File: src/rtl/rr_arbiter4_if.sv
// Request/grant bundle between the four bus masters and the round-robin arbiter.
// The master side drives requests and enable; the slave side (arbiter) returns the grant.
interface rr_arbiter4_if;
    logic       en;
    logic [3:0] req;
    logic [1:0] gnt_idx;
    logic       gnt_valid;
    logic       preempt;

    modport master (
        output en,
        output req,
        input  gnt_idx,
        input  gnt_valid,
        input  preempt
    );

    modport slave (
        input  en,
        input  req,
        output gnt_idx,
        output gnt_valid,
        output preempt
    );
endinterface

File: src/rtl/rr_arbiter4.sv
// Four-requester round-robin arbiter with grant lock; gnt_idx feeds the grant decoder.
// Optional forced rotation after HOLD_MAX grant cycles is enabled by macro ARB_MAX_HOLD_EN.
module rr_arbiter4 #(
    parameter int HOLD_MAX = 16
) (
    input  logic         clk,
    input  logic         rst_n,
    rr_arbiter4_if.slave bus
);

    typedef enum logic {IDLE = 1'b0, GRANT = 1'b1} state_t;

    state_t     state_reg, state_next;
    logic [1:0] ptr_reg, ptr_next;
    logic [1:0] gnt_idx_reg, gnt_idx_next;
    logic       gnt_valid_reg, gnt_valid_next;
    logic       preempt_reg, preempt_next;

    logic [3:0] owner_oh;
    logic [3:0] others;
    logic       owner_req;
    logic       forced;
    logic       release_now;

    generate
        if (HOLD_MAX < 2 || HOLD_MAX > 255) begin : g_hold_range_check
            $error("rr_arbiter4: HOLD_MAX must be within 2..255");
        end
    endgenerate

    genvar gi;
    generate
        for (gi = 0; gi < 4; gi++) begin : g_owner
            assign owner_oh[gi] = (gnt_idx_reg == 2'(gi));
        end
    endgenerate

    // First set bit scanning ptr+1, ptr+2, ptr+3, ptr; the pointer itself is last.
    function automatic logic [1:0] pick(input logic [3:0] r, input logic [1:0] p);
        logic [1:0] idx;
        logic       found;
        pick  = p;
        found = 1'b0;
        for (int k = 1; k <= 4; k++) begin
            idx = p + 2'(k);
            if (!found && r[idx]) begin
                pick  = idx;
                found = 1'b1;
            end
        end
    endfunction

    assign owner_req = bus.req[gnt_idx_reg];
    assign others    = bus.req & ~owner_oh;

`ifdef ARB_MAX_HOLD_EN
    logic [7:0] hold_cnt_reg, hold_cnt_next;

    assign forced = (state_reg == GRANT) && owner_req && (hold_cnt_reg == 8'(HOLD_MAX - 1));

    // Any path out of a plain hold (new grant, forced keep, return to idle) restarts the count.
    always_comb begin
        hold_cnt_next = 8'd0;
        if (state_reg == GRANT && !release_now) begin
            hold_cnt_next = hold_cnt_reg + 8'd1;
        end
    end

    always_ff @(posedge clk or negedge rst_n) begin
        if (!rst_n) begin
            hold_cnt_reg <= 8'd0;
        end else begin
            hold_cnt_reg <= hold_cnt_next;
        end
    end
`else
    assign forced = 1'b0;
`endif

    assign release_now = !owner_req || forced;

    always_comb begin
        state_next     = state_reg;
        ptr_next       = ptr_reg;
        gnt_idx_next   = gnt_idx_reg;
        gnt_valid_next = gnt_valid_reg;
        preempt_next   = 1'b0;
        case (state_reg)
            IDLE: begin
                if (bus.en && |bus.req) begin
                    gnt_idx_next   = pick(bus.req, ptr_reg);
                    gnt_valid_next = 1'b1;
                    state_next     = GRANT;
                end else begin
                    gnt_valid_next = 1'b0;
                end
            end
            GRANT: begin
                if (release_now) begin
                    ptr_next = gnt_idx_reg;
                    // Owner is masked out, so it cannot win back-to-back even when forced.
                    if (bus.en && |others) begin
                        gnt_idx_next = pick(others, gnt_idx_reg);
                        preempt_next = forced;
                    end else if (!forced) begin
                        state_next     = IDLE;
                        gnt_valid_next = 1'b0;
                    end
                end
            end
            default: begin
                state_next     = IDLE;
                gnt_valid_next = 1'b0;
            end
        endcase
    end

    always_ff @(posedge clk or negedge rst_n) begin
        if (!rst_n) begin
            state_reg     <= IDLE;
            ptr_reg       <= 2'd3;
            gnt_idx_reg   <= 2'd0;
            gnt_valid_reg <= 1'b0;
            preempt_reg   <= 1'b0;
        end else begin
            state_reg     <= state_next;
            ptr_reg       <= ptr_next;
            gnt_idx_reg   <= gnt_idx_next;
            gnt_valid_reg <= gnt_valid_next;
            preempt_reg   <= preempt_next;
        end
    end

    assign bus.gnt_idx   = gnt_idx_reg;
    assign bus.gnt_valid = gnt_valid_reg;
    assign bus.preempt   = preempt_reg;

endmodule

File: src/flat_wrapper.sv
// flat-port wrapper written by rule: the top's interface ports become plain ports
module rr_arbiter4_flat 
#(
    parameter int HOLD_MAX = 16
)
  (clk, rst_n, bus_en, bus_req, bus_gnt_idx, bus_gnt_valid, bus_preempt);
  rr_arbiter4_if bus_i ();
  input  logic clk;
  input  logic rst_n;
  input wire logic [$bits(bus_i.en)-1:0] bus_en;
  input wire logic [$bits(bus_i.req)-1:0] bus_req;
  output wire logic [$bits(bus_i.gnt_idx)-1:0] bus_gnt_idx;
  output wire logic [$bits(bus_i.gnt_valid)-1:0] bus_gnt_valid;
  output wire logic [$bits(bus_i.preempt)-1:0] bus_preempt;
  assign bus_i.en = bus_en;
  assign bus_i.req = bus_req;
  assign bus_gnt_idx = bus_i.gnt_idx;
  assign bus_gnt_valid = bus_i.gnt_valid;
  assign bus_preempt = bus_i.preempt;
  rr_arbiter4 #(.HOLD_MAX(HOLD_MAX)) u_core (.clk(clk), .rst_n(rst_n), .bus(bus_i));
endmodule
File: config.mk
export PLATFORM = asap7
export DESIGN_NAME = rr_arbiter4_flat
export DESIGN_NICKNAME = d
export VERILOG_FILES = /design/src/rtl/rr_arbiter4_if.sv /design/src/rtl/rr_arbiter4.sv /design/src/flat_wrapper.sv
export SDC_FILE = /design/constraint.sdc
export NUM_CORES = 1
export LEC_CHECK = 0
export BUFFER_PORTS_ARGS = -buffer_cell BUFx3_ASAP7_75t_R
export CAP_MARGIN = 5
export CORE_MARGIN = 2.5
export CORE_UTILIZATION = 51
export CORNER = BC
export DETAILED_ROUTE_END_ITERATION = 6
export GPL_ROUTABILITY_DRIVEN = 0
export GPL_TIMING_DRIVEN = 0
export PLACE_DENSITY = 0.76
export SLEW_MARGIN = 20
export SYNTH_ARGS = -nofsm -noshare
export SYNTH_HDL_FRONTEND = slang
export SYNTH_SLANG_ARGS = --single-unit
File: constraint.sdc
# times in ps, capacitances in fF
create_clock -name clk -period 190 [get_ports clk]
set_clock_uncertainty 5 [all_clocks]
set_input_delay 9.5 -clock clk [delete_from_list [all_inputs] [get_ports clk]]
set_output_delay 9.5 -clock clk [all_outputs]
set_load 10 [all_outputs]
File: asap7_excerpts/config.mk
# Some lines of asap7/config.mk
# The design's config.mk overrides what is set with ?=.
export DONT_USE_CELLS          = *x1p*_ASAP7* *xp*_ASAP7*
export DONT_USE_CELLS          += SDF* ICG*
export PLACE_DENSITY ?= 0.60
export MIN_ROUTING_LAYER       ?= M2
export MIN_CLK_ROUTING_LAYER   ?= M4
export MAX_ROUTING_LAYER       ?= M7
File: asap7_excerpts/tech.lef
# Some lines of asap7/lef/asap7_tech_1x_201209.lef
LAYER M2
  TYPE ROUTING ;
  DIRECTION HORIZONTAL ;
  WIDTH 0.018 ;
  PITCH 0.045 0.036 ;
END M2
LAYER M3
  TYPE ROUTING ;
  DIRECTION VERTICAL ;
  PITCH 0.036 ;
  WIDTH 0.018 ;
END M3
LAYER M4
  TYPE ROUTING ;
  DIRECTION HORIZONTAL ;
  PITCH 0.048 ;
  WIDTH 0.024 ;
END M4
LAYER M5
  TYPE ROUTING ;
  DIRECTION VERTICAL ;
  PITCH 0.048 ;
  WIDTH 0.024 ;
END M5
LAYER M6
  TYPE ROUTING ;
  DIRECTION HORIZONTAL ;
  PITCH 0.064 ;
  WIDTH 0.032 ;
END M6
LAYER M7
  TYPE ROUTING ;
  DIRECTION VERTICAL ;
  PITCH 0.064 ;
  WIDTH 0.032 ;
  TYPE ROUTING ;
  DIRECTION VERTICAL ;
END M7
# Some lines of asap7/lef/asap7sc7p5t_28_R_1x_220121a.lef
SITE asap7sc7p5t
  CLASS CORE ;
  SIZE 0.054 BY 0.270 ;
END asap7sc7p5t
File: asap7_excerpts/setRC.tcl
# Some lines of asap7/setRC.tcl
# kohm/um and fF/um, for estimates until the routed wires are extracted.
set_layer_rc -layer M2 -resistance 4.62311E-02 -capacitance 1.84542E-01
set_layer_rc -layer M3 -resistance 3.63251E-02 -capacitance 1.53955E-01
set_layer_rc -layer M4 -resistance 2.03083E-02 -capacitance 1.89434E-01
set_layer_rc -layer M5 -resistance 1.93005E-02 -capacitance 1.71593E-01
set_layer_rc -layer M6 -resistance 1.18619E-02 -capacitance 1.76146E-01
set_layer_rc -layer M7 -resistance 1.25311E-02 -capacitance 1.47030E-01
set_wire_rc -signal -resistance 3.23151E-02 -capacitance 1.73323E-01
set_wire_rc -clock -resistance 5.13971E-02 -capacitance 1.44549E-01
File: asap7_excerpts/cells.lib
/* Excerpt of the cell library that the flow read, with its values unchanged. Cells: for some kinds
   of gate, the type with the most total area after synthesis (run 1). Some cells of the worst setup
   path after layout (run 1) are included. Some of that path's arcs have their delay table, in full.
   Where several tables fit an arc's edges, the slowest sets its delay; tables that set no delay on
   this path are left out. Units and nominal conditions, the same in each file, are given once.
   Other cells, attributes and tables are omitted. */
/* asap7/lib/NLDM/asap7sc7p5t_AO_RVT_FF_nldm_211120.lib.gz */
library (asap7sc7p5t_AO_RVT_FF_nldm_211120) {
  delay_model : table_lookup;
  capacitive_load_unit (1,ff);
  leakage_power_unit : "1pW";
  time_unit : "1ps";
  voltage_unit : "1V";
  nom_temperature : 0;
  nom_voltage : 0.77;
  operating_conditions (PVT_0P77V_0C) {
    process : 1;
    temperature : 0;
    voltage : 0.77;
  }
  cell (AO21x1_ASAP7_75t_R) {
    area : 0.08748;
    leakage_power () {
      value : 82.0151;
    }
    pin (Y) {
      direction : output;
      function : "(A1 * A2) + (B)";
    }
    pin (A1) {
      direction : input;
      capacitance : 0.620008;
    }
    pin (A2) {
      direction : input;
      capacitance : 0.634173;
    }
    pin (B) {
      direction : input;
      capacitance : 0.634463;
    }
  }
}
/* asap7/lib/NLDM/asap7sc7p5t_OA_RVT_FF_nldm_211120.lib.gz */
library (asap7sc7p5t_OA_RVT_FF_nldm_211120) {
  lu_table_template (delay_template_7x7_x1) {
    variable_1 : input_net_transition;
    variable_2 : total_output_net_capacitance;
  }
  cell (OA211x2_ASAP7_75t_R) {
    area : 0.11664;
    leakage_power () {
      value : 109.87;
    }
    pin (Y) {
      direction : output;
      function : "(A1 * B * C) + (A2 * B * C)";
      timing () {
        related_pin : "B";
        timing_sense : positive_unate;
        timing_type : combinational;
        when : "(A1 * A2 * C)";
        cell_fall (delay_template_7x7_x1) {
          index_1 ("5, 10, 20, 40, 80, 160, 320");
          index_2 ("1.44, 2.88, 5.76, 11.52, 23.04, 46.08, 92.16");
          values ( \
            "25.5709, 28.4498, 33.0229, 40.6906, 54.6497, 81.6411, 135.344", \
            "27.1545, 30.0301, 34.6137, 42.2793, 56.2518, 83.2508, 136.919", \
            "30.2822, 33.1619, 37.7473, 45.4664, 59.4371, 86.4662, 140.152", \
            "37.2423, 40.0897, 44.6696, 52.339, 66.1468, 93.1346, 146.809", \
            "48.6831, 51.7503, 56.5542, 64.3494, 78.3568, 105.297, 158.872", \
            "65.2794, 68.6959, 73.9071, 82.1731, 96.3258, 123.216, 176.919", \
            "90.0987, 93.9446, 99.7867, 108.586, 123.282, 150.49, 204.032" \
          );
        }
      }
    }
    pin (A1) {
      direction : input;
      capacitance : 0.541166;
    }
    pin (A2) {
      direction : input;
      capacitance : 0.570419;
    }
    pin (B) {
      direction : input;
      capacitance : 0.437017;
    }
    pin (C) {
      direction : input;
      capacitance : 0.447261;
    }
  }
}
/* asap7/lib/NLDM/asap7sc7p5t_SIMPLE_RVT_FF_nldm_211120.lib.gz */
library (asap7sc7p5t_SIMPLE_RVT_FF_nldm_250407) {
  lu_table_template (delay_template_7x7) {
    variable_1 : input_net_transition;
    variable_2 : total_output_net_capacitance;
  }
  cell (OR3x1_ASAP7_75t_R) {
    area : 0.08748;
    cell_leakage_power : 72.8067;
    leakage_power () {
      value : 72.8067;
    }
    pin (Y) {
      direction : output;
      function : "(A) + (B) + (C)";
    }
    pin (A) {
      direction : input;
      capacitance : 0.653695;
    }
    pin (B) {
      direction : input;
      capacitance : 0.613187;
    }
    pin (C) {
      direction : input;
      capacitance : 0.646268;
    }
  }
  cell (OR4x1_ASAP7_75t_R) {
    area : 0.10206;
    pin (Y) {
      direction : output;
      function : "(A) + (B) + (C) + (D)";
      timing () {
        related_pin : "C";
        timing_sense : positive_unate;
        timing_type : combinational;
        cell_fall (delay_template_7x7) {
          index_1 ("5, 10, 20, 40, 80, 160, 320");
          index_2 ("0.72, 1.44, 2.88, 5.76, 11.52, 23.04, 46.08");
          values ( \
            "25.011, 27.8934, 32.5978, 40.5182, 54.6336, 81.568, 134.871", \
            "25.9044, 28.7735, 33.4832, 41.4054, 55.5268, 82.4623, 135.765", \
            "27.6714, 30.5369, 35.2469, 43.1719, 57.2928, 84.2386, 137.544", \
            "30.6466, 33.6204, 38.3894, 46.3987, 60.5524, 87.5018, 140.802", \
            "35.292, 38.3431, 43.2666, 51.441, 65.8672, 92.9728, 146.29", \
            "43.4682, 46.7068, 51.8352, 60.2463, 74.8031, 102.075, 155.58", \
            "58.0273, 61.5575, 67.1063, 75.9418, 90.8791, 118.162, 171.656" \
          );
        }
      }
    }
    pin (A) {
      direction : input;
      capacitance : 0.65693;
    }
    pin (B) {
      direction : input;
      capacitance : 0.613645;
    }
    pin (C) {
      direction : input;
      capacitance : 0.612334;
    }
    pin (D) {
      direction : input;
      capacitance : 0.630443;
    }
  }
}
/* asap7/lib/NLDM/asap7sc7p5t_SEQ_RVT_FF_nldm_220123.lib */
library (asap7sc7p5t_SEQ_RVT_FF_nldm_220123) {
  lu_table_template (delay_template_7x7) {
    variable_1 : input_net_transition;
    variable_2 : total_output_net_capacitance;
  }
  cell (DFFASRHQNx1_ASAP7_75t_R) {
    area : 0.37908;
    leakage_power () {
      value : 190.671;
    }
    pin (QN) {
      direction : output;
      function : "IQN";
      timing () {
        related_pin : "CLK";
        timing_sense : non_unate;
        timing_type : rising_edge;
        cell_fall (delay_template_7x7) {
          index_1 ("5, 10, 20, 40, 80, 160, 320");
          index_2 ("0.72, 1.44, 2.88, 5.76, 11.52, 23.04, 46.08");
          values ( \
            "36.5224, 40.4407, 46.7566, 56.3899, 71.9257, 99.6584, 153.253", \
            "38.0546, 41.9779, 48.2945, 57.9249, 73.4601, 101.169, 154.744", \
            "40.8568, 44.7739, 51.0991, 60.73, 76.2625, 103.966, 157.508", \
            "45.0069, 48.9207, 55.2367, 64.8754, 80.4174, 108.155, 161.747", \
            "50.5199, 54.4289, 60.7485, 70.3828, 85.9414, 113.695, 167.257", \
            "57.7569, 61.6462, 67.9493, 77.5765, 93.1119, 120.851, 174.49", \
            "66.8251, 70.6945, 76.9778, 86.5942, 102.135, 129.85, 183.41" \
          );
        }
      }
    }
    pin (CLK) {
      direction : input;
      capacitance : 0.503152;
    }
    pin (D) {
      direction : input;
      capacitance : 0.623429;
    }
    pin (RESETN) {
      direction : input;
      capacitance : 0.802909;
    }
    pin (SETN) {
      direction : input;
      capacitance : 1.16446;
    }
    ff (IQN,IQNN) {
      clear : "!SETN";
      clocked_on : "CLK";
      next_state : "!D";
      preset : "!RESETN";
    }
  }
}
# --- The excerpt's cells in the synthesized netlist (run 1) ---
synth_cells_by_type:
  columns: ["lib_cell", "n", "total_area_um2"]
  rows:
  - ["DFFASRHQNx1", 6, 2.274]
  - ["OR3x1", 11, 0.962]
  - ["OA211x2", 7, 0.816]
  - ["AO21x1", 8, 0.700]
  - ["OR4x1", 2, 0.204]
  - ["other types (22)", 60, 5.322]
  - ["total", 94, 10.279]

# --- Worst setup path after layout (run 1), arc by arc ---
# Extracted parasitics: loads include the wires, and delays are computed at the effective capacitance, not at the whole load.
layout_path_start:
  path_type: "flip-flop to flip-flop"
  launch_clock_arrival_ps: 25.9
layout_path_arcs:
  columns: ["lib_cell", "arc", "edge_in_out", "input_wire_delay_ps", "input_transition_ps", "fanout", "output_load_fF", "arc_delay_ps", "t_out_ps"]
  rows:
  - ["DFFASRHQNx1", "CLK->QN", "rise->fall", 0.0, 8.4, 3, 3.66, 50.0, 76.0]
  - ["OR4x1", "C->Y", "fall->fall", 0.9, 32.2, 2, 1.51, 32.6, 109.4]
  - ["OA211x2", "A1->Y", "fall->fall", 0.3, 14.5, 1, 0.47, 22.5, 132.2]
  - ["OA211x2", "B->Y", "fall->fall", 0.0, 8.7, 1, 0.83, 25.5, 157.8]
  - ["OA21x2", "A2->Y", "fall->fall", 0.1, 9.5, 4, 4.48, 22.8, 180.6]
  - ["AOI21x1", "A1->Y", "fall->rise", 0.2, 16.3, 1, 0.70, 8.9, 189.7]
  - ["AO21x2", "B->Y", "rise->rise", 0.1, 10.3, 1, 0.80, 12.5, 202.2]
layout_capture:
  arrival_ps: 202.3
  required_time_ps: 198.2
  path_slack_ps: -4.1

==> flow_summary_export.csv, run 1 <==
group,metric,value,unit
sta,finalHoldViolations,0,
cts,cts_tree,"built",
die,core,17.93,um^2
finish,nets,122,
logic_synthesis,async_flop_share,100.0,%
logic_synthesis,synthTopCellsByArea,"DFFASRHQNx1 22%, OR3x1 9.4%, OA211x2 7.9%",
routing,wl,226,um
routing,drc_errors,0,
sta,fmax,5152,MHz
die,rows,15,
critical_path,setup.worst_path.start,"u_core.bus.gnt_idx[0]$_DFFE_PN0P_",
cts,htreeDepth,1,
critical_path,crit_end,"u_core.bus.gnt_idx[0]$_DFFE_PN0P_",
sta,rsz0062_at_grt,"true",
sta,slew_headroom,88.27,%
run_status,status,"finished, violations left",
logic_synthesis,yosys.cell_count.top_type,"OR3x1",
finish,fillCellCount,102,
sta,min_period,194.1,ps
place,dp_slack,-11.35,ps
critical_path,startpoint_type,"register",
finish,area_delta_synth_final,21.70,%
die,die_y,9.489,um
cts,cts.sinks,6,
routing,vias,921,
logic_synthesis,synth_common_cells,"11 x OR3x1, 10 x INVx1, 8 x AO21x1",
logic_synthesis,yosys.area.top_type,"DFFASRHQNx1",
place,io_buffers,7,
cts,clk_transition_reported_paths,9,ps
power_and_ir_drop,powerDensity,45640,nW/um^2
die,ios,11,
routing,vias_per_cell,6.441,
global_routing,gr-usage-all-layers,3.128,%
place,dpl-instance-area,11.97,um^2
critical_path,reg2reg_slack,-4,ps
critical_path,r2r_end,"u_core.bus.gnt_idx[0]$_DFFE_PN0P_",
critical_path,critPathKind,"register to register",
routing,drt-initial-drc-count,41,
global_routing,grt_pass1_vias,841,
critical_path,worstPathArrival,202,ps
critical_path,crit_path_end_kind,"register",
cts,clk_latency,26,ps
sta,layout_setup_ws,-4.114,ps
die,initial_utilization,57.32,%
sta,setup_viol,1,
die,dieWidth,9.489,um
logic_synthesis,syn_inst,94,
logic_synthesis,synth.distinct_cells,27,
sta,fin_crit_sh,102.2,%
sta,hold_slack,6.163,ps
cts,cts_buffers,3,
power_and_ir_drop,leakage,6.979,nW
hold_path,hold_path_class,"input pin to register",
logic_synthesis,synth_top_area_share,22.13,%
critical_path,worstPathMaxFanout,4,
critical_path,reg2regPathDepth,6,
critical_path,required,198,ps
routing,ant_nets,0,
die,dieArea,90.04,um^2
cts,cts_max_path_buffers,2,
power_and_ir_drop,worst_ir_drop_vdd,8.987,mV
logic_synthesis,synth_ff_type,"DFFASRHQNx1",
sta,worst_pin_slew,37.53,ps
logic_synthesis,syn_area_per_cell,0.1094,um^2
sta,tns,-4.114,ps
sta,drv_slew,0,
global_routing,grt_max_degree,11,
logic_synthesis,ys_warn_count,1,
finish,stdcell_area,12.51,um^2
logic_synthesis,synth_seq_area_share,22.13,%
run_status,violations,"setup timing",
global_routing,overflow,0,
cts,cts_root_buf,"BUFx2",
logic_synthesis,synth-seq-cells,6,
routing,dr.pass1.iters,4,
finish,diodes,0,
place,hpwl,173.5,um
flow_run,drv_cap,0,
global_routing,grt_pass1_wl,371,um
critical_path,worstReg2RegStart,"u_core.bus.gnt_idx[0]$_DFFE_PN0P_",
logic_synthesis,syn-cell-area,10.28,um^2
routing,wl_per_cell,1.580,um
finish,drive_above_1_share,41.59,%
-- timing repair --
action,in CTS,in global routing
endpoints found under the hold margin,6,0
gates resized for setup,0,4
endpoints found under the setup margin,2,2
setup buffers,2,0
pin swaps,0,2
hold buffers,3,0
-- placed cells by master, fill, tap and decap left out --
| master | n |
|---|---|
| NOR2x1 | 5 |
| AND4x1 | 1 |
| AO21x1 | 8 |
| BUFx2 | 9 |
| AND3x1 | 6 |
| OAI21x1 | 1 |
| TIEHIx1 | 6 |
| AO21x2 | 1 |
| OA21x2 | 6 |
| AO32x1 | 2 |
| OA211x2 | 7 |
| NAND2x1 | 3 |
| AOI21x1 | 3 |
| AO22x1 | 1 |
| DFFASRHQNx1 | 6 |
| AND2x2 | 4 |
| BUFx3 | 11 |
| INVx1 | 9 |
| OR3x1 | 11 |
| OR4x1 | 2 |
| TIELOx1 | 1 |
| OR2x2 | 3 |
| BUFx6f | 3 |
| INVx2 | 2 |
| AO222x2 | 1 |
| AOI22x1 | 1 |
-- cell type report --
cell class              instances  area, um^2  area share (%)
plain buffers                   8      0.7727           6.177
clock buffers                   3      0.2187           1.748
inverters                      11      0.5103           4.079
multi-input cells              66       6.488           51.86
flip-flops and latches          6       2.274           18.18
well taps                      30      0.8748           6.993
tie cells                       7      0.3062           2.448
repair buffers                 12       1.064           8.508
-- worst min path at each step --
stage | start | endpoint | slack, ps | cells past startpoint
after floorplan | rst_n | u_core.ptr_reg[0]$_DFFE_PN1P_ | -21 | 0
after global placement | rst_n | u_core.state_reg$_DFF_PN0_ | 3 | 1
after detailed placement | rst_n | u_core.state_reg$_DFF_PN0_ | 3 | 1
after CTS | bus_en | u_core.bus.gnt_valid$_DFFE_PN0P_ | 6 | 3
after global routing | bus_en | u_core.bus.gnt_valid$_DFFE_PN0P_ | 6 | 3
final | bus_en | u_core.bus.gnt_valid$_DFFE_PN0P_ | 6 | 3
-- stage by stage --
stage | util (%) | total power, mW | cells
2_1_floorplan | - | 0.4710 | 99
4_1_cts | 70.49 | 0.5798 | 144
3_3_place_gp | 66.75 | 0.5208 | 136
5_1_grt | 69.76 | 0.5915 | 143
6_report | 69.76 | 0.5709 | 143
3_5_place_dp | 66.75 | 0.5231 | 136
-- per-layer routing --
layer	routed length, um	GRT usage [%]	share of wire (%)	vias to the layer above
M1	-	-	-	361
M2	78	6.394	35	488
M3	109	5.794	48	69
M4	32	2.086	14	3
M5	5	1.008	2.2	0
M6	0	0	0	0
M7	0	0	0	-
-- power breakdown --
part / internal (mW) / switching [mW]
Sequential: 0.0865 / 0.0212
Combinational: 0.205 / 0.221
Clock: 0.0209 / 0.0159
-- critical path, stage by stage, from the launching register on --
cell and delay, ps:
DFFASRHQNx1 50, OR4x1 33, OA211x2 22, OA211x2 26, OA21x2 23, AOI21x1 9
AO21x2 12
-- kinds of logic after synthesis --
| logic type | Yosys count | share of synthesized area (%) |
|---|---|---|
| other cells | 2 | 0.8511 |
| compound gates | 31 | 32.91 |
| buf+inv | 20 | 13.90 |
| flops | 6 | 22.13 |
| simple gates | 35 | 30.21 |
Power figures use the tool's default switching activity.
==> run 2: changes to the inputs <==
--- a/config.mk
+++ b/config.mk
@@ -13,7 +13,7 @@
 export DETAILED_ROUTE_END_ITERATION = 6
 export GPL_ROUTABILITY_DRIVEN = 0
 export GPL_TIMING_DRIVEN = 0
-export PLACE_DENSITY = 0.76
+export PLACE_DENSITY = 0.73
 export SLEW_MARGIN = 20
 export SYNTH_ARGS = -nofsm -noshare
 export SYNTH_HDL_FRONTEND = slang
==> constraint.sdc (replaced) <==
# times in ps, capacitances in fF
create_clock -name clk -period 190 [get_ports clk]
set_clock_uncertainty 5 [all_clocks]
set_input_delay 57 -clock clk [delete_from_list [all_inputs] [get_ports clk]]
set_output_delay 57 -clock clk [all_outputs]
set_load 10 [all_outputs]
==> run 2 against run 1 <==
Net effect:
- sequential power down 5%
- largest cell class unchanged
- non-clock buffer count down 1
- fmax down 4.0%
- the run still ends with setup timing unresolved
- die area unchanged
==> flow_summary_export.csv, run 2 (synthesis results as in run 1) <==
group,metric,value,unit
finish,fillCellCount,116,
routing,dr.pass1.iters,4,
die,die_y,9.489,um
power_and_ir_drop,powerDensity,47140,nW/um^2
sta,worst_pin_slew,38.26,ps
routing,wl,235,um
finish,regArea,2.274,um^2
cts,cts.sinks,6,
cts,cts_buffers,3,
die,dieWidth,9.489,um
sta,drv_slew,0,
finish,drive_above_1_share,41.96,%
critical_path,critPathKind,"register to register",
finish,layout_common_cells,"11 x OR3x1, 10 x BUFx3, 8 x INVx1, 8 x AO21x1",
global_routing,overflow,0,
flow_run,drv_cap,0,
routing,ant_nets,0,
power_and_ir_drop,leakage,7.496,nW
place,hpwl,176,um
sta,min_period,202.3,ps
sta,fin_crit_sh,106.5,%
die,initial_utilization,57.32,%
routing,drt-initial-drc-count,21,
cts,cts_max_path_buffers,2,
die,dieArea,90.04,um^2
cts,clk_transition_reported_paths,10,ps
finish,final_util,72.11,%
critical_path,required,200,ps
critical_path,worstPathArrival,212,ps
global_routing,grt_pass1_wl,376,um
critical_path,startpoint_type,"register",
run_status,violations,"setup timing",
critical_path,reg2reg_slack,-12,ps
die,core,17.93,um^2
sta,layout_setup_ws,-12.27,ps
run_status,status,"finished, violations left",
finish,multi_input_area,6.488,um^2
power_and_ir_drop,total_power,0.6097,mW
global_routing,gr-usage-all-layers,3.221,%
routing,vias_per_cell,6.585,
global_routing,grt_max_degree,11,
die,rows,15,
finish,diodes,0,
power_and_ir_drop,worst_ir_drop_vdd,12.67,mV
finish,area_delta_synth_final,25.81,%
hold_path,hold_path_class,"input pin to asynchronous set/reset pin",
routing,drc_errors,0,
finish,final_common_cell,"OR3x1",
global_routing,grt_pass1_vias,849,
sta,setup_viol,3,
routing,vias,935,
place,dp_cells,136,
critical_path,worstPathMaxFanout,7,
sta,fmax,4944,MHz
cts,htreeDepth,1,
finish,final_cell_count_no_fill,142,
cts,cts_tree,"built",
sta,tns,-14.46,ps
critical_path,crit_path_end_kind,"register",
die,ios,11,
finish,nets,121,
cts,clk_latency,27,ps
sta,hold_slack,17.68,ps
sta,finalHoldViolations,0,
sta,slew_headroom,88.04,%
cts,cts_root_buf,"BUFx2",
routing,wl_per_cell,1.655,um
sta,rsz0062_at_grt,"true",
place,io_buffers,7,
run 2: per-stage QoR:
step	cell area, um^2	setup slack, ps
after global routing	12.93	-14.81
after CTS	12.76	-11.79
after floorplan	10.70	-14.08
final	12.93	-12.27
after detailed placement	12.19	-20.99
after global placement	12.19	-21.44
run 2: worst paths after layout:
check | start | to | cells past startpoint
setup / recovery | u_core.bus.gnt_idx[0]$_DFFE_PN0P_ | u_core.bus.gnt_idx[0]$_DFFE_PN0P_ | 7
hold / removal | rst_n | u_core.state_reg$_DFF_PN0_ | 1
setup reg to reg | u_core.bus.gnt_idx[0]$_DFFE_PN0P_ | u_core.bus.gnt_idx[0]$_DFFE_PN0P_ | 7
hold reg to reg | u_core.ptr_reg[1]$_DFFE_PN1P_ | u_core.ptr_reg[1]$_DFFE_PN1P_ | 1
max in group asynchronous | rst_n | u_core.ptr_reg[1]$_DFFE_PN1P_ | 1
min in group clk | u_core.ptr_reg[1]$_DFFE_PN1P_ | u_core.ptr_reg[1]$_DFFE_PN1P_ | 1
run 2: area by class of cell:
type / count / area share (%)
multi-input combinational: 66 / 50.17
sequential: 6 / 17.59
timing repair buffer: 10 / 8.568
buffer: 9 / 8.343
tap: 30 / 6.764
inverter: 11 / 4.510
tie: 7 / 2.368
clock buffer: 3 / 1.691
run 2: power by group:
group	internal (mW)	switching, mW	leakage, nW	total [mW]
Clock	0.0209	0.0174	0.130	0.0383
Sequential	0.0864	0.0165	0.712	0.103
Combinational	0.233	0.235	6.65	0.468
Total	0.340	0.269	7.50	0.610
run 2: what timing repair did:
item / 4_1_cts / 5_1_grt
endpoints found under the hold margin: 0 / 0
resized for setup: 8 / 0
setup buffers: 1 / 2
endpoints found under the setup margin: 3 / 3
hold buffers: 0 / 0
run 2: critical path, stage by stage, from the launching register on:
cell and delay, ps:
DFFASRHQNx1 42, BUFx12 22, OR4x1 26, OA211x2 23, OA211x2 26, OA21x2 23, AOI21x1 9, AO21x2 13
run 2: metal layers:
| layer | share of wire [%] | GRT usage, % | routed length (um) | up-vias |
|---|---|---|---|---|
| M5 | 3.4 | 1.467 | 8 | 0 |
| M4 | 12 | 1.451 | 29 | 10 |
| M7 | 0 | 0 | 0 | - |
| M1 | - | - | - | 359 |
| M3 | 50 | 6.445 | 117 | 62 |
| M6 | 0 | 0 | 0 | 0 |
| M2 | 33 | 6.274 | 78 | 504 |
==> run 3: changes to the inputs <==
--- a/config.mk
+++ b/config.mk
@@ -13,7 +13,7 @@
 export DETAILED_ROUTE_END_ITERATION = 6
 export GPL_ROUTABILITY_DRIVEN = 0
 export GPL_TIMING_DRIVEN = 0
-export PLACE_DENSITY = 0.73
+export PLACE_DENSITY = 0.82
 export SLEW_MARGIN = 20
 export SYNTH_ARGS = -nofsm -noshare
 export SYNTH_HDL_FRONTEND = slang
==> run 3 against run 2 <==
Net effect:
- the run still ends with setup timing unresolved
- combinational power is 7.9% lower
- clock-buffer cell count stayed put
- setup slack better by 0.24 ps
- fmax is 0.12% higher
- final cell count is 0.70% lower
- die area stayed put
==> flow_summary_export.csv, run 3 (synthesis results as in run 1) <==
group,metric,value,unit
finish,layout_common_cells,"11 x OR3x1, 10 x BUFx3, 8 x INVx1, 8 x AO21x1",
die,dieArea,90.04,um^2
routing,drt-initial-drc-count,36,
critical_path,reg2reg_slack,-12,ps
die,rows,15,
routing,wl_m2,80,um
routing,wl_m3,97,um
cts,cts_max_path_buffers,2,
global_routing,grt_pass1_wl,352,um
routing,wl,211,um
die,die_y,9.489,um
cts,htreeDepth,1,
cts,cts_tree,"built",
routing,dr_wl_m4,27,um
run_status,violations,"setup timing",
cts,cts_buffers,3,
cts,clk_transition_reported_paths,9,ps
critical_path,worstPathMaxFanout,5,
finish,nets,120,
power_and_ir_drop,leakage,7.257,nW
place,dp_cells,136,
die,initial_utilization,57.32,%
critical_path,startpoint_type,"register",
sta,fin_crit_sh,106.3,%
sta,min_period,202.0,ps
sta,finalHoldViolations,0,
global_routing,overflow,0,
routing,vias_per_cell,6.121,
routing,ant_nets,0,
global_routing,grt_pass1_vias,800,
critical_path,r2r_end,"u_core.bus.gnt_idx[0]$_DFFE_PN0P_",
sta,layout_setup_ws,-12.04,ps
cts,cts.sinks,6,
finish,diodes,0,
cts,clk_latency,26,ps
finish,final_common_cell,"OR3x1",
flow_run,drv_cap,0,
critical_path,crit_path_end_kind,"register",
power_and_ir_drop,worst_ir_drop_vdd,12.84,mV
finish,drive_above_1_share,41.44,%
sta,hold_slack,19.54,ps
routing,wl_per_cell,1.496,um
critical_path,reg2regPathDepth,7,
power_and_ir_drop,powerDensity,45320,nW/um^2
cts,cts_root_buf,"BUFx2",
die,ios,11,
routing,drc_errors,0,
finish,final_cell_count_no_fill,141,
critical_path,worstPathArrival,210,ps
place,io_buffers,7,
hold_path,hold_path_class,"input pin to asynchronous set/reset pin",
routing,top_layer_used,"M5",
sta,rsz0062_at_grt,"true",
die,dieWidth,9.489,um
place,hpwl,171.2,um
sta,slew_headroom,87.81,%
sta,drv_slew,0,
finish,area_delta_synth_final,22.69,%
critical_path,required,198,ps
routing,vias,863,
global_routing,grt_max_degree,11,
critical_path,critPathKind,"register to register",
die,core,17.93,um^2
routing,dr.pass1.iters,3,
global_routing,gr-usage-all-layers,2.941,%
critical_path,worstReg2RegStart,"u_core.bus.gnt_idx[0]$_DFFE_PN0P_",
sta,setup_viol,2,
sta,fmax,4950,MHz
sta,worst_pin_slew,38.99,ps
run_status,status,"finished, violations left",
run 3: changes by cell type in the layout (fill, tap and decap cells not counted), sizes merged:
| cell | delta |
|---|---|
| BUF | -1 |
run 3: routing by layer:
metal,global-route usage (%),up-vias
M1,-,357
M3,5.554,49
M6,0,0
M5,0.8708,0
M7,0,-
M2,6.048,451
M4,1.859,6
run 3: area by class of cell:
class                      count  area [um^2]
buffer                         9        1.079
clock buffer                   3       0.2187
fill                         110        5.322
inverter                      11       0.5249
multi-input combinational     66        6.488
sequential                     6        2.274
tap                           30       0.8748
tie                            7       0.3062
timing repair buffer           9       0.8456
run 3: repair_timing:
item                                   in CTS  in global routing
resized for setup                           2                  1
endpoints found under the hold margin       0                  0
pin swaps                                   0                  1
setup endpoints to repair                   3                  3
setup buffers                               1                  1
hold buffers                                0                  0
run 3: power breakdown:
part           total (mW)  internal [mW]  switching [mW]
combinational       0.431          0.210           0.222
clock              0.0366         0.0209          0.0157
sequential          0.104         0.0865          0.0172
total               0.572          0.317           0.254
run 3: through the flow:
stage	total power [mW]	setup slack [ps]	setup TNS (ps)	area (um^2)	util, %
floorplan	0.4752	-14.08	-17.49	10.70	-
global placement	0.5218	-20.72	-39.22	12.19	67.97
detailed placement	0.5267	-20.93	-42.02	12.19	67.97
CTS	0.5697	-12.56	-14.56	12.50	69.67
global route	0.5927	-16.22	-23.81	12.61	70.33
finish	0.5715	-12.04	-13.55	12.61	70.33
run 3: how the worst max path moves through the flow:
stage | endpoint | slack, ps | start | cells past startpoint
after floorplan | u_core.bus.gnt_idx[0]$_DFFE_PN0P_ | -14 | bus_req[0] | 7
final | u_core.bus.gnt_idx[0]$_DFFE_PN0P_ | -12 | u_core.bus.gnt_idx[0]$_DFFE_PN0P_ | 7
after detailed placement | u_core.bus.gnt_idx[1]$_DFFE_PN0P_ | -21 | bus_req[2] | 8
after global routing | u_core.bus.gnt_idx[0]$_DFFE_PN0P_ | -16 | u_core.bus.gnt_idx[0]$_DFFE_PN0P_ | 7
after CTS | u_core.bus.gnt_idx[0]$_DFFE_PN0P_ | -13 | u_core.bus.gnt_idx[0]$_DFFE_PN0P_ | 7
after global placement | u_core.bus.gnt_idx[1]$_DFFE_PN0P_ | -21 | bus_req[2] | 8
run 3: critical path, stage by stage, from the launching register on:
cell and delay [ps]:
DFFASRHQNx1 42, BUFx12 22, OR4x1 26, OA211x2 23, OA211x2 25, OA21x2 23
AOI21x1 9, AO21x2 13
